### src/rtl/alu_issue_stage.sv
// ID/EX stage for the 32-bit MIPS ALU. It registers the ID operands and control, decodes ALUOp/funct into the ALU op code,
// applies EX/MEM and MEM/WB forwarding to the ALU inputs, and raises a stall on a load-use hazard.
module alu_issue_stage #(
    parameter int W  = 32,
    parameter int RA = 5
) (
    input  logic          clk,
    input  logic          rst_n,
    input  logic          id_valid,
    input  logic [W-1:0]  id_rs_data,
    input  logic [W-1:0]  id_rt_data,
    input  logic [W-1:0]  id_imm,
    input  logic [RA-1:0] id_rs,
    input  logic [RA-1:0] id_rt,
    input  logic [RA-1:0] id_rd,
    input  logic          id_alu_src,
    input  logic [1:0]    id_alu_op,
    input  logic [5:0]    id_funct,
    input  logic          id_reg_dst,
    input  logic          id_reg_write,
    input  logic          id_mem_read,
    input  logic          id_mem_write,
    input  logic          id_branch,
    input  logic          flush,
    input  logic          exmem_reg_write,
    input  logic [RA-1:0] exmem_rd,
    input  logic [W-1:0]  exmem_data,
    input  logic          memwb_reg_write,
    input  logic [RA-1:0] memwb_rd,
    input  logic [W-1:0]  memwb_data,
    output logic          stall,
    output logic          ex_valid,
    output logic [3:0]    ex_op,
    output logic [W-1:0]  ex_a,
    output logic [W-1:0]  ex_b,
    output logic [W-1:0]  ex_store_data,
    output logic [RA-1:0] ex_dest,
    output logic          ex_reg_write,
    output logic          ex_mem_read,
    output logic          ex_mem_write,
    output logic          ex_branch,
    output logic          ex_illegal
);

    localparam logic [3:0] OP_AND = 4'b0000;
    localparam logic [3:0] OP_OR  = 4'b0001;
    localparam logic [3:0] OP_ADD = 4'b0010;
    localparam logic [3:0] OP_SUB = 4'b0110;
    localparam logic [3:0] OP_SLT = 4'b0111;
    localparam logic [3:0] OP_NOR = 4'b1100;

    logic          valid_q,     valid_d;
    logic [3:0]    op_q,        op_d;
    logic          illegal_q,   illegal_d;
    logic [RA-1:0] rs_q,        rs_d;
    logic [RA-1:0] rt_q,        rt_d;
    logic [W-1:0]  rs_data_q,   rs_data_d;
    logic [W-1:0]  rt_data_q,   rt_data_d;
    logic [W-1:0]  imm_q,       imm_d;
    logic          alu_src_q,   alu_src_d;
    logic [RA-1:0] dest_q,      dest_d;
    logic          reg_write_q, reg_write_d;
    logic          mem_read_q,  mem_read_d;
    logic          mem_write_q, mem_write_d;
    logic          branch_q,    branch_d;

    logic [3:0]    dec_op;
    logic          dec_illegal;
    logic          load_bubble;
    logic          hazard_rs;
    logic          hazard_rt;
    logic [W-1:0]  fwd_a;
    logic [W-1:0]  fwd_b;

    always_comb begin
        dec_op      = OP_ADD;
        dec_illegal = 1'b0;
        unique case (id_alu_op)
            2'b00: dec_op = OP_ADD;
            2'b01: dec_op = OP_SUB;
            2'b11: dec_op = OP_OR;
            default: begin
                unique case (id_funct)
                    6'b100000: dec_op = OP_ADD;
                    6'b100010: dec_op = OP_SUB;
                    6'b100100: dec_op = OP_AND;
                    6'b100101: dec_op = OP_OR;
                    6'b100111: dec_op = OP_NOR;
                    6'b101010: dec_op = OP_SLT;
                    default: begin
                        dec_op      = OP_ADD;
                        dec_illegal = 1'b1;
                    end
                endcase
            end
        endcase
    end

    // rt only counts as a source when it feeds the ALU b input or is the store data.
    always_comb begin
        hazard_rs = (dest_q == id_rs);
        hazard_rt = (dest_q == id_rt) && (!id_alu_src || id_mem_write);
        stall     = id_valid && valid_q && mem_read_q && (dest_q != '0) && (hazard_rs || hazard_rt);
    end

    assign load_bubble = flush || stall || !id_valid;

    always_comb begin
        rs_d        = id_rs;
        rt_d        = id_rt;
        rs_data_d   = id_rs_data;
        rt_data_d   = id_rt_data;
        imm_d       = id_imm;
        alu_src_d   = id_alu_src;
        op_d        = dec_op;
        dest_d      = id_reg_dst ? id_rd : id_rt;
        valid_d     = 1'b1;
        illegal_d   = dec_illegal;
        reg_write_d = id_reg_write && !dec_illegal;
        mem_read_d  = id_mem_read;
        mem_write_d = id_mem_write;
        branch_d    = id_branch;
        if (load_bubble) begin
            valid_d     = 1'b0;
            illegal_d   = 1'b0;
            reg_write_d = 1'b0;
            mem_read_d  = 1'b0;
            mem_write_d = 1'b0;
            branch_d    = 1'b0;
        end
    end

    always_ff @(posedge clk or negedge rst_n) begin
        if (!rst_n) begin
            valid_q     <= 1'b0;
            op_q        <= '0;
            illegal_q   <= 1'b0;
            rs_q        <= '0;
            rt_q        <= '0;
            rs_data_q   <= '0;
            rt_data_q   <= '0;
            imm_q       <= '0;
            alu_src_q   <= 1'b0;
            dest_q      <= '0;
            reg_write_q <= 1'b0;
            mem_read_q  <= 1'b0;
            mem_write_q <= 1'b0;
            branch_q    <= 1'b0;
        end else begin
            valid_q     <= valid_d;
            op_q        <= op_d;
            illegal_q   <= illegal_d;
            rs_q        <= rs_d;
            rt_q        <= rt_d;
            rs_data_q   <= rs_data_d;
            rt_data_q   <= rt_data_d;
            imm_q       <= imm_d;
            alu_src_q   <= alu_src_d;
            dest_q      <= dest_d;
            reg_write_q <= reg_write_d;
            mem_read_q  <= mem_read_d;
            mem_write_q <= mem_write_d;
            branch_q    <= branch_d;
        end
    end

    // The younger producer (EX/MEM) wins; register 0 is hardwired and never forwarded.
    always_comb begin
        fwd_a = rs_data_q;
        if (exmem_reg_write && (exmem_rd != '0) && (exmem_rd == rs_q)) begin
            fwd_a = exmem_data;
        end else if (memwb_reg_write && (memwb_rd != '0) && (memwb_rd == rs_q)) begin
            fwd_a = memwb_data;
        end
    end

    always_comb begin
        fwd_b = rt_data_q;
        if (exmem_reg_write && (exmem_rd != '0) && (exmem_rd == rt_q)) begin
            fwd_b = exmem_data;
        end else if (memwb_reg_write && (memwb_rd != '0) && (memwb_rd == rt_q)) begin
            fwd_b = memwb_data;
        end
    end

    assign ex_valid      = valid_q;
    assign ex_op         = op_q;
    assign ex_a          = fwd_a;
    assign ex_b          = alu_src_q ? imm_q : fwd_b;
    assign ex_store_data = fwd_b;
    assign ex_dest       = dest_q;
    assign ex_reg_write  = reg_write_q;
    assign ex_mem_read   = mem_read_q;
    assign ex_mem_write  = mem_write_q;
    assign ex_branch     = branch_q;
    assign ex_illegal    = illegal_q;

endmodule

### config.mk
export PLATFORM = ihp-sg13g2
export DESIGN_NAME = alu_issue_stage
export DESIGN_NICKNAME = d
export VERILOG_FILES = /design/src/rtl/alu_issue_stage.sv
export SDC_FILE = /design/constraint.sdc
export NUM_CORES = 1
export LEC_CHECK = 0
export BUFFER_PORTS_ARGS = -buffer_cell sg13g2_buf_1
export CAP_MARGIN = 40
export CORE_MARGIN = 35
export CORE_UTILIZATION = 52
export DETAILED_ROUTE_END_ITERATION = 12
export HOLD_SLACK_MARGIN = 0.05
export PLACE_DENSITY = 0.85
export SETUP_SLACK_MARGIN = 0.3
export SLEW_MARGIN = 20
export SYNTH_ARGS = -nofsm -noshare
export SYNTH_HDL_FRONTEND = slang
export SYNTH_SLANG_ARGS = --single-unit
### constraint.sdc
create_clock -name clk -period 3.1 [get_ports clk]
set_clock_uncertainty 0.1 [all_clocks]
set_input_delay 0.465 -clock clk [delete_from_list [all_inputs] [get_ports clk]]
set_output_delay 0.465 -clock clk [all_outputs]
set_load 0.02 [all_outputs]
==> results.txt, run 1 <==
failing checks -> fanout limit
post-synthesis cell count -> 582
ys flop type -> dfrbpq_1
num ports -> 317
Mapped Area -> 0.0108 mm2
CP endpoint kind -> output pin
Cells after DPL -> 929
proportion of layout cells with a drive suffix above 1 -> 5.56%
Initial Utilization -> 53.7%
most frequent cells in the layout -> 389 x buf_1, 122 x dfrbpq_1, 80 x inv_1, 74 x mux2_1, 61 x o21ai_1
Worst Max-Slew Pin Slew -> 0.315 ns
Synth Warn # -> 1
# setup viols final -> 0
number of port buffers -> 316
width of the die -> 214 um
first-pass GRT wire length -> 51.1 mm
Placeable Area -> 0.0201 mm2
Syn-to-layout area delta -> 37.8%
largest net degree at the start of global routing -> 17
CTS Buf Count -> 49
outcome -> finished with violations
required time worst endpoint -> 2.53 ns
fin crit period -> 2.67 ns
Startpoint Class -> input port
Cell Area, Placed -> 0.0133 mm2
sequential share of power -> 45.9%
Yosys reg bits -> 122
Slew Limit Fails -> 0
synthesized net count -> 787
number of nets with antenna violations after routing -> 0
Seq/Total Area, Yosys -> 55.2%
crit-path cells -> buf_1 -> or2_1 -> a221oi_1 -> buf_1 -> buf_1 -> buf_1 -> buf_1 -> a21oi_1 -> a221oi_1 -> o21ai_1 -> buf_1
placed wire-length estimate -> 31.0 mm
RSZ-0062 raised after global routing -> true
CP peak stage delay -> 0.20 ns
Synth top area share -> 55.2%
GRT Util Overall -> 10.5%
# rows -> 37
Pwr per Cell Area -> 319 mW/mm2
n_diodes -> 0
Psw -> 0.905 mW
Static Leakage -> 445 nW
Worst path most repeated cell -> buf_1
vias in the first global route -> 5999
crit path max fanout -> 8
clock latency on the worst-skew pair -> 0.36 ns
critical setup path kind -> input port to output pin
Avg WL per Cell -> 37.7 um
die height -> 214 um
CTS tree -> done
post-synth cell types -> 26
Slew headroom -> 87.4%
fin crit share -> 86.1%
die area -> 0.0459 mm2
max-cap viol count -> 0
H-tree depth -> 5
top post-synthesis cells by area -> dfrbpq_1 55%, mux2_1 12%, o21ai_1 5.1%
Vias/cell -> 6.07
clock root cell -> buf_8
clock network fraction of total power -> 45.2%
Sw Ratio -> 19.0%
CTS clock-pin slew for the worst setup and hold paths -> 0.03 ns
Max Buffers Root-to-Sink -> 3
DR pass1 iterations -> 4
Clock Sinks -> 122
max-fanout violation count -> 1
worst min path class -> input port to register
Final Instance Area -> 0.0149 mm2
placer congestion estimate -> 0.631
DRT iter0 DRCs -> 474
Critical Path AT -> 2.10 ns
Internal -> 3.85 mW
via count -> 6009
setup TNS -> 0 ns
Tap Count -> 0
commonest non-fill, non-tap cell in the layout -> buf_1
FMAX -> 0.375 GHz
DRC Markers -> 0
Total Nets Final -> 1191
final WL -> 37.3 mm
final non-filler cell total -> 990
grt ovf -> 0
combinational share of power -> 8.9%
Slowest-stage cell, CP -> buf_1
area leader, netlist -> dfrbpq_1
initial antenna violation count -> 0
Peak VDD IR -> 3.74 mV
Total Power -> 4.76 mW
Post-Syn Area per Cell -> 18.6 um2
final hold vios -> 0
==> synth_stat cells, types with 2 or more instances <==
master / number
dfrbpq_1: 122
inv_1: 74
mux2_1: 74
o21ai_1: 61
a21oi_1: 60
nand2_1: 39
buf_1: 33
a221oi_1: 31
xor2_1: 23
a22oi_1: 9
nor4_1: 9
nor2_1: 7
buf_2: 5
nor2b_1: 5
a21o_1: 4
xnor2_1: 4
buf_4: 3
nand2b_1: 3
nand4_1: 3
nor3_1: 3
or2_1: 3
and2_1: 2
and3_1: 2
==> final timing paths <==
check	startpoint	depth (start not counted)	endpoint	slack [ns]
worst min register to register	ex_valid	3	ex_mem_read	0.45
worst max-delay path	memwb_rd[2]	11	ex_b[17]	0.43
max in group asynchronous	rst_n	4	rt_data_q[13]	1.85
worst max register to register	ex_dest[1]	5	ex_valid	1.68
min in group asynchronous	rst_n	1	rt_q[4]	0.32
worst min-delay path	id_rs_data[30]	1	rs_data_q[30]	0.08
==> cell families (layout without fill, tap and decap cells) <==
kind of cell    Yosys count  count (layout)  synth area share [%]
compound gates          165             165                  15.7
flops                   122             122                  55.2
buf+inv                 115             523                  6.76
simple gates             79              79                  6.29
mux                      74              74                  12.4
xor+xnor                 27              27                  3.62
==> power by group through the flow <==
stage,Sequential [mW],Clock (mW),Combinational [mW]
6_report,2.18,2.15,0.423
5_1_grt,2.19,2.24,0.460
4_1_cts,2.18,2.16,0.419
3_5_place_dp,2.19,0,0.414
3_3_place_gp,2.19,0,0.404
2_1_floorplan,2.19,0,0.206
==> area by class of cell <==
| cell class | instances | area, um2 |
|---|---|---|
| Fill cell | 864 | 5230 |
| Timing Repair Buffer | 394 | 2880 |
| Clock inverter | 6 | 32.7 |
| Clock buffer | 49 | 1500 |
| Inverter | 74 | 403 |
| Multi-Input combinational cell | 345 | 4120 |
| Sequential cell | 122 | 5980 |
==> what timing repair did <==
action	CTS	global route
endpoints found under the setup margin	2	38
hold buffers	0	1
pin swaps	0	2
setup buffers	0	5
resized for setup	1	0
endpoints found under the hold margin	0	1
==> state kept, by name, indices dropped and copies added, names as in the netlist <==
register	count
ex_dest	5
ex_op	4
ex_illegal	1
rs_data_q	32
alu_src_q	1
ex_mem_write	1
ex_mem_read	1
ex_reg_write	1
rt_q	5
ex_valid	1
ex_branch	1
rs_q	5
imm_q	32
rt_data_q	32
==> worst max-delay path: cells and delay by family <==
kind | cells | cell delay, ns
and+or+nand+nor | 1 | 0.12
AOI/OAI and AO/OA | 4 | 0.56
buffers and inverters | 6 | 0.94
==> stage by stage <==
stage          util [%]  hold WS (ns)  worst slack [ns]
3_5_place_dp       66.1         0.401             0.324
5_1_grt            74.0        0.0509             0.266
2_1_floorplan         -         0.397              1.04
6_report           74.0        0.0792             0.432
4_1_cts            73.7        0.0609             0.345
3_3_place_gp       66.1         0.387             0.406
==> metal layers <==
| layer | wire (um) | part of all wire (%) | global-route usage, % |
|---|---|---|---|
| Metal4 | 2110 | 5.6 | 0.933 |
| Metal2 | 18100 | 48 | 24.7 |
| Metal3 | 17100 | 46 | 17.0 |
| Metal5 | 0 | 0 | 0 |
Note: power is estimated with default switching activity, not from simulation.
==> inputs of run 2 (changes only) <==
--- a/config.mk
+++ b/config.mk
@@ -11,7 +11,7 @@
 export CORE_UTILIZATION = 52
 export DETAILED_ROUTE_END_ITERATION = 12
 export HOLD_SLACK_MARGIN = 0.05
-export PLACE_DENSITY = 0.85
+export PLACE_DENSITY = 0.88
 export SETUP_SLACK_MARGIN = 0.3
 export SLEW_MARGIN = 20
 export SYNTH_ARGS = -nofsm -noshare
==> run 2 against run 1 <==
The run still ends with fanout limit unresolved. Maximum frequency up 1.5%. Non-clock buffer count down 4. Worst hold slack better by 0.0055 ns. Via count down 0.30%. Global-route usage down 0.12 points. Die area unchanged. Utilization about the same. Sequential share of layout area about the same. Clock power about the same. Count of clock-buffer cells in the layout unchanged. Register-to-register slack better by 0.15 ns. Sequential power about the same.
==> results.txt, run 2 (synthesis results as in run 1) <==
outcome -> finished with violations
failing checks -> fanout limit
sequential share of power -> 46.0%
Internal -> 3.85 mW
CTS tree -> done
Sw Ratio -> 18.7%
Startpoint Class -> input port
H-tree depth -> 5
placer congestion estimate -> 0.627
clock root cell -> buf_8
Reg2Reg Setup Slack -> 1.83 ns
fillers -> 860
fin crit share -> 84.8%
grt ovf -> 0
placed wire-length estimate -> 30.8 mm
fin crit period -> 2.63 ns
crit-path cells -> buf_1 -> nor4_1 -> a221oi_1 -> buf_1 -> and2_1 -> buf_1 -> buf_1 -> a221oi_1 -> o21ai_1 -> buf_1
die area -> 0.0459 mm2
Static Leakage -> 446 nW
Max Buffers Root-to-Sink -> 3
combinational share of power -> 8.9%
CP Buf/Inv Count -> 5
final hold vios -> 0
Avg WL per Cell -> 37.2 um
CTS Buf Count -> 49
crit path max fanout -> 7
Psw -> 0.888 mW
Slowest-stage cell, CP -> a221oi_1
worst setup path end -> ex_b[27]
clock latency on the worst-skew pair -> 0.36 ns
Slew Limit Fails -> 0
max-fanout violation count -> 1
Syn-to-layout area delta -> 37.9%
number of nets with antenna violations after routing -> 0
Clock Sinks -> 122
DR pass1 iterations -> 5
RSZ-0062 raised after global routing -> false
DR WL Metal4 -> 1.46 mm
vias in the first global route -> 5878
crit path launch -> memwb_rd[2]
max-cap viol count -> 0
initial antenna violation count -> 0
Tap Count -> 0
Worst path most repeated cell -> buf_1
via count -> 5991
width of the die -> 214 um
WL Metal3 -> 16.9 mm
Total Nets Final -> 1187
num ports -> 317
RR Endpoint -> ex_reg_write
number of port buffers -> 316
Worst Max-Slew Pin Slew -> 0.350 ns
Critical Path AT -> 2.06 ns
Slew headroom -> 86.0%
most frequent cells in the layout -> 378 x buf_1, 122 x dfrbpq_1, 80 x inv_1, 74 x mux2_1, 61 x o21ai_1
final WL -> 36.7 mm
commonest non-fill, non-tap cell in the layout -> buf_1
DRT iter0 DRCs -> 524
Pwr per Cell Area -> 318 mW/mm2
worst min path class -> input port to register
largest net degree at the start of global routing -> 17
GRT Util Overall -> 10.3%
hold-fix buffers at CTS -> 0
FMAX -> 0.380 GHz
required time worst endpoint -> 2.53 ns
DRC Markers -> 0
Crit. path cell count -> 10
Placeable Area -> 0.0201 mm2
CP top delay family -> buffers and inverters
Metal2 wire length -> 18.3 mm
first-pass GRT wire length -> 50.5 mm
n_diodes -> 0
launch point of the worst reg-to-reg path -> ex_dest[2]
die height -> 214 um
CTS clock-pin slew for the worst setup and hold paths -> 0.02 ns
Peak VDD IR -> 5.10 mV
top layer in use -> Metal5
top flop regs -> imm_q: 32 flops, rs_data_q: 32 flops, rt_data_q: 32 flops
critical setup path kind -> input port to output pin
clock network fraction of total power -> 45.0%
CP endpoint kind -> output pin
Reg2Reg Depth -> 5
# setup viols final -> 0
# rows -> 37
Core Util, Final -> 74.1%
setup TNS -> 0 ns
proportion of layout cells with a drive suffix above 1 -> 6.49%
CP peak stage delay -> 0.25 ns
Vias/cell -> 6.08
Initial Utilization -> 53.7%
run 2: area by class of cell:
type	count	area (um2)	area share, %
Inverter	74	403	2.70
Sequential cell	122	5980	40.1
Timing Repair Buffer	390	2880	19.3
Multi-Input combinational cell	345	4120	27.6
Clock inverter	6	32.7	0.219
Clock buffer	49	1500	10.1
run 2: worst register-to-register path, delay by kind of cell, from the launching register on:
kind / cells / stage delay (ns)
simple gates: 2 / 0.28
xor+xnor: 1 / 0.11
compound gates: 2 / 0.43
flops: 1 / 0.21
run 2: through the flow:
step / hold WS (ns) / setup slack, ns / power, mW / area (um2) / instances
floorplan: 0.397 / 1.04 / 2.40 / 10800 / 582
global placement: 0.382 / 0.493 / 2.59 / 13300 / 926
detailed placement: 0.394 / 0.379 / 2.61 / 13300 / 926
CTS: 0.0630 / 0.362 / 4.75 / 14900 / 981
global route: 0.0511 / 0.305 / 4.87 / 14900 / 986
finish: 0.0847 / 0.470 / 4.74 / 14900 / 986
run 2: worst min-delay path by stage:
| stage | startpoint | end | depth (start not counted) |
|---|---|---|---|
| 6_report | id_rs_data[12] | rs_data_q[12] | 1 |
| 5_1_grt | id_rs_data[12] | rs_data_q[12] | 1 |
| 4_1_cts | id_rs_data[12] | rs_data_q[12] | 1 |
| 3_5_place_dp | ex_valid | ex_valid | 3 |
| 3_3_place_gp | ex_mem_read | ex_valid | 3 |
| 2_1_floorplan | id_alu_src | alu_src_q | 0 |
run 2: power groups by stage:
stage / clock network, mW / logic, mW / registers, mW
floorplan: 0 / 0.206 / 2.19
global placement: 0 / 0.403 / 2.19
detailed placement: 0 / 0.414 / 2.19
CTS: 2.15 / 0.419 / 2.18
global route: 2.23 / 0.459 / 2.19
finish: 2.13 / 0.423 / 2.18
run 2: per-layer routing:
layer,vias to the layer above,global-route usage (%)
Metal5,-,0
Metal4,4,0.162
Metal3,221,16.7
Metal2,2845,25.4
Metal1,2921,-
run 2: repair_timing:
action | in CTS | in global routing
setup buffers | 0 | 5
gates resized for setup | 0 | 3
endpoints found under the setup margin | 0 | 37
==> inputs of run 3 (changes only) <==
--- a/config.mk
+++ b/config.mk
@@ -5,13 +5,14 @@
 export SDC_FILE = /design/constraint.sdc
 export NUM_CORES = 1
 export LEC_CHECK = 0
+export ABC_AREA = 1
 export BUFFER_PORTS_ARGS = -buffer_cell sg13g2_buf_1
 export CAP_MARGIN = 40
 export CORE_MARGIN = 35
-export CORE_UTILIZATION = 52
+export CORE_UTILIZATION = 44
 export DETAILED_ROUTE_END_ITERATION = 12
 export HOLD_SLACK_MARGIN = 0.05
-export PLACE_DENSITY = 0.88
+export PLACE_DENSITY = 0.79
 export SETUP_SLACK_MARGIN = 0.3
 export SLEW_MARGIN = 20
 export SYNTH_ARGS = -nofsm -noshare
==> constraint.sdc (replaced) <==
create_clock -name clk -period 2.3 [get_ports clk]
set_clock_uncertainty 0.1 [all_clocks]
set_input_delay 0.345 -clock clk [delete_from_list [all_inputs] [get_ports clk]]
set_output_delay 0.345 -clock clk [all_outputs]
set_load 0.02 [all_outputs]
==> run 3 against run 2 <==
The run still ends with fanout limit unresolved. Setup slack lost 0.28 ns. Register-to-register slack lost 0.74 ns. Routed wire length rose by 21%. Sequential cell count is the same. Combinational power is 96% higher. Sequential power up 35%. First-iteration DRC count down 12%. Utilization increased by 3.6 points. Non-clock buffer count is 157 higher.
==> results.txt, run 3 <==
Startpoint Class -> register
Total Power -> 6.68 mW
top post-synthesis cells by count -> 142 x nand2_1, 122 x dfrbpq_1, 100 x nand3_1
Avg WL per Cell -> 35.5 um
largest net degree at the start of global routing -> 17
grt ovf -> 0
first-pass GRT wire length -> 59.0 mm
Worst path most repeated cell -> nand3_1
num ports -> 317
Metal2 wire length -> 23.0 mm
Yosys reg bits -> 122
Cells after DPL -> 1044
fin crit period -> 2.11 ns
clock root cell -> buf_8
Post-Syn Area per Cell -> 15.9 um2
DR WL Metal4 -> 2.64 mm
proportion of layout cells with a drive suffix above 1 -> 24.6%
GRT Util Overall -> 10.5%
hold_sp -> id_rd[0]
DP Worst Slack -> 0.209 ns
launch point of the worst reg-to-reg path -> ex_dest[2]
setup TNS -> 0 ns
DRT iter0 DRCs -> 461
Max Buffers Root-to-Sink -> 3
n_diodes -> 0
ys flop type -> dfrbpq_1
Mapped Area -> 0.0110 mm2
FMAX -> 0.474 GHz
WL Metal3 -> 18.8 mm
width of the die -> 228 um
failing checks -> fanout limit
Worst Hold Endpoint -> ex_dest[0]
Total Nets Final -> 1452
Slowest-stage cell, CP -> dfrbpq_2
H-tree depth -> 5
post-synthesis cell count -> 689
CTS clock-pin slew for the worst setup and hold paths -> 0.02 ns
die height -> 228 um
Clock Sinks -> 122
number of nets with antenna violations after routing -> 0
clock latency on the worst-skew pair -> 0.36 ns
area leader, netlist -> dfrbpq_1
Cell Area, Placed -> 0.0135 mm2
vias in the first global route -> 6979
Critical Path AT -> 1.66 ns
Core Util, Final -> 77.7%
top post-synthesis cells by area -> dfrbpq_1 54%, nand2_1 9.4%, nand3_1 8.3%
Tap Count -> 0
Final Instance Area -> 0.0190 mm2
outcome -> finished with violations
crit-path cells -> xor2_1 -> nor2_1 -> nor2b_2 -> buf_2 -> buf_8 -> buf_8 -> nand3_1 -> nand3_1 -> nand3_1 -> nand2_1 -> buf_2
CP peak stage delay -> 0.19 ns
top flop regs -> imm_q: 32 flops, rs_data_q: 32 flops, rt_data_q: 32 flops
Reg2Reg Depth -> 7
CP endpoint kind -> output pin
most common cell in the netlist -> nand2_1
Reg2Reg Setup Slack -> 1.09 ns
fin crit share -> 91.7%
DRC Markers -> 0
final hold vios -> 0
# setup viols final -> 0
Worst Max-Slew Pin Slew -> 0.294 ns
via count -> 7347
placed wire-length estimate -> 31.2 mm
final WL -> 44.4 mm
synthesized net count -> 894
Syn-to-layout area delta -> 73.1%
die area -> 0.0520 mm2
RSZ-0062 raised after global routing -> true
CP Buf/Inv Count -> 4
Hold Path Depth -> 2
# rows -> 41
crit path max fanout -> 8
CTS tree -> done
Slew Limit Fails -> 0
Static Leakage -> 575 nW
most frequent cells in the layout -> 269 x buf_1, 129 x nand2_1, 116 x dlygate4sd3_1, 114 x dfrbpq_1, 100 x nand3_1
DR pass1 iterations -> 4
RR Endpoint -> ex_branch
worst min path class -> input port to register
Slew headroom -> 88.3%
Seq/Total Area, Yosys -> 54.4%
CTS Buf Count -> 49
initial antenna violation count -> 0
Placeable Area -> 0.0245 mm2
critical setup path kind -> register to output pin
Synth top area share -> 54.4%
max-cap viol count -> 0
Peak VDD IR -> 7.22 mV
Vias/cell -> 5.87
required time worst endpoint -> 1.86 ns
Synth Warn # -> 1
number of port buffers -> 316
Worst Hold Slack -> 0.0773 ns
Initial Utilization -> 44.9%
final non-filler cell total -> 1251
Pwr per Cell Area -> 351 mW/mm2
CP top delay family -> simple AND/OR/NAND/NOR gates
placer congestion estimate -> 0.624
PnR worst setup slack -> 0.190 ns
commonest non-fill, non-tap cell in the layout -> buf_1
post-synth cell types -> 26
max-fanout violation count -> 1
-- run 3: worst register-to-register path, delay by kind of cell (launching register included) --
family	cells	stage delay, ns
AND/OR/NAND/NOR	6	0.60
flip-flops	1	0.23
XOR/XNOR	1	0.13
-- run 3: report_power, final --
group	switching, mW	total (mW)	internal, mW
combinational	0.405	0.831	0.426
sequential	0.0309	2.95	2.92
clock	0.837	2.90	2.06
-- run 3: cell type report --
class                           instances  area (um2)
Timing Repair Buffer                  547        6670
Sequential cell                       122        5990
Inverter                               49         287
Fill cell                             900        5470
Multi-Input combinational cell        478        4520
Clock inverter                          6        32.7
Clock buffer                           49        1500
-- run 3: how the worst max path moves through the flow --
stage | from | to | slack [ns] | depth (start not counted)
floorplan | memwb_rd[2] | ex_b[10] | 0.67 | 10
global placement | memwb_rd[3] | ex_a[4] | 0.19 | 10
detailed placement | memwb_rd[4] | ex_a[4] | 0.21 | 10
CTS | rt_q[1] | ex_b[1] | 0.24 | 11
global route | rt_q[1] | ex_b[13] | 0.06 | 12
finish | rt_q[1] | ex_b[12] | 0.19 | 11
-- run 3: routing by layer --
metal	track usage, %	part of all wire [%]	vias up
Metal5	0	0.054	-
Metal4	0.433	5.9	2
Metal3	16.0	42	367
Metal2	26.7	52	3528
Metal1	-	-	3450
-- run 3: kinds of logic after synthesis --
kind of cell | share of synthesized area, %
AO/OA/AOI/OAI | 3.74
AND/OR/NAND/NOR | 31.2
multiplexers | 0.661
XOR/XNOR | 3.83
flip-flops | 54.4
buffers and inverters | 6.15
-- run 3: what timing repair did --
item                       CTS  global route
setup endpoints to repair   96            97
hold endpoints to repair   114             2
resized for setup          141           161
setup buffers               11            25
hold buffers               114             2
pin swaps                    4            49
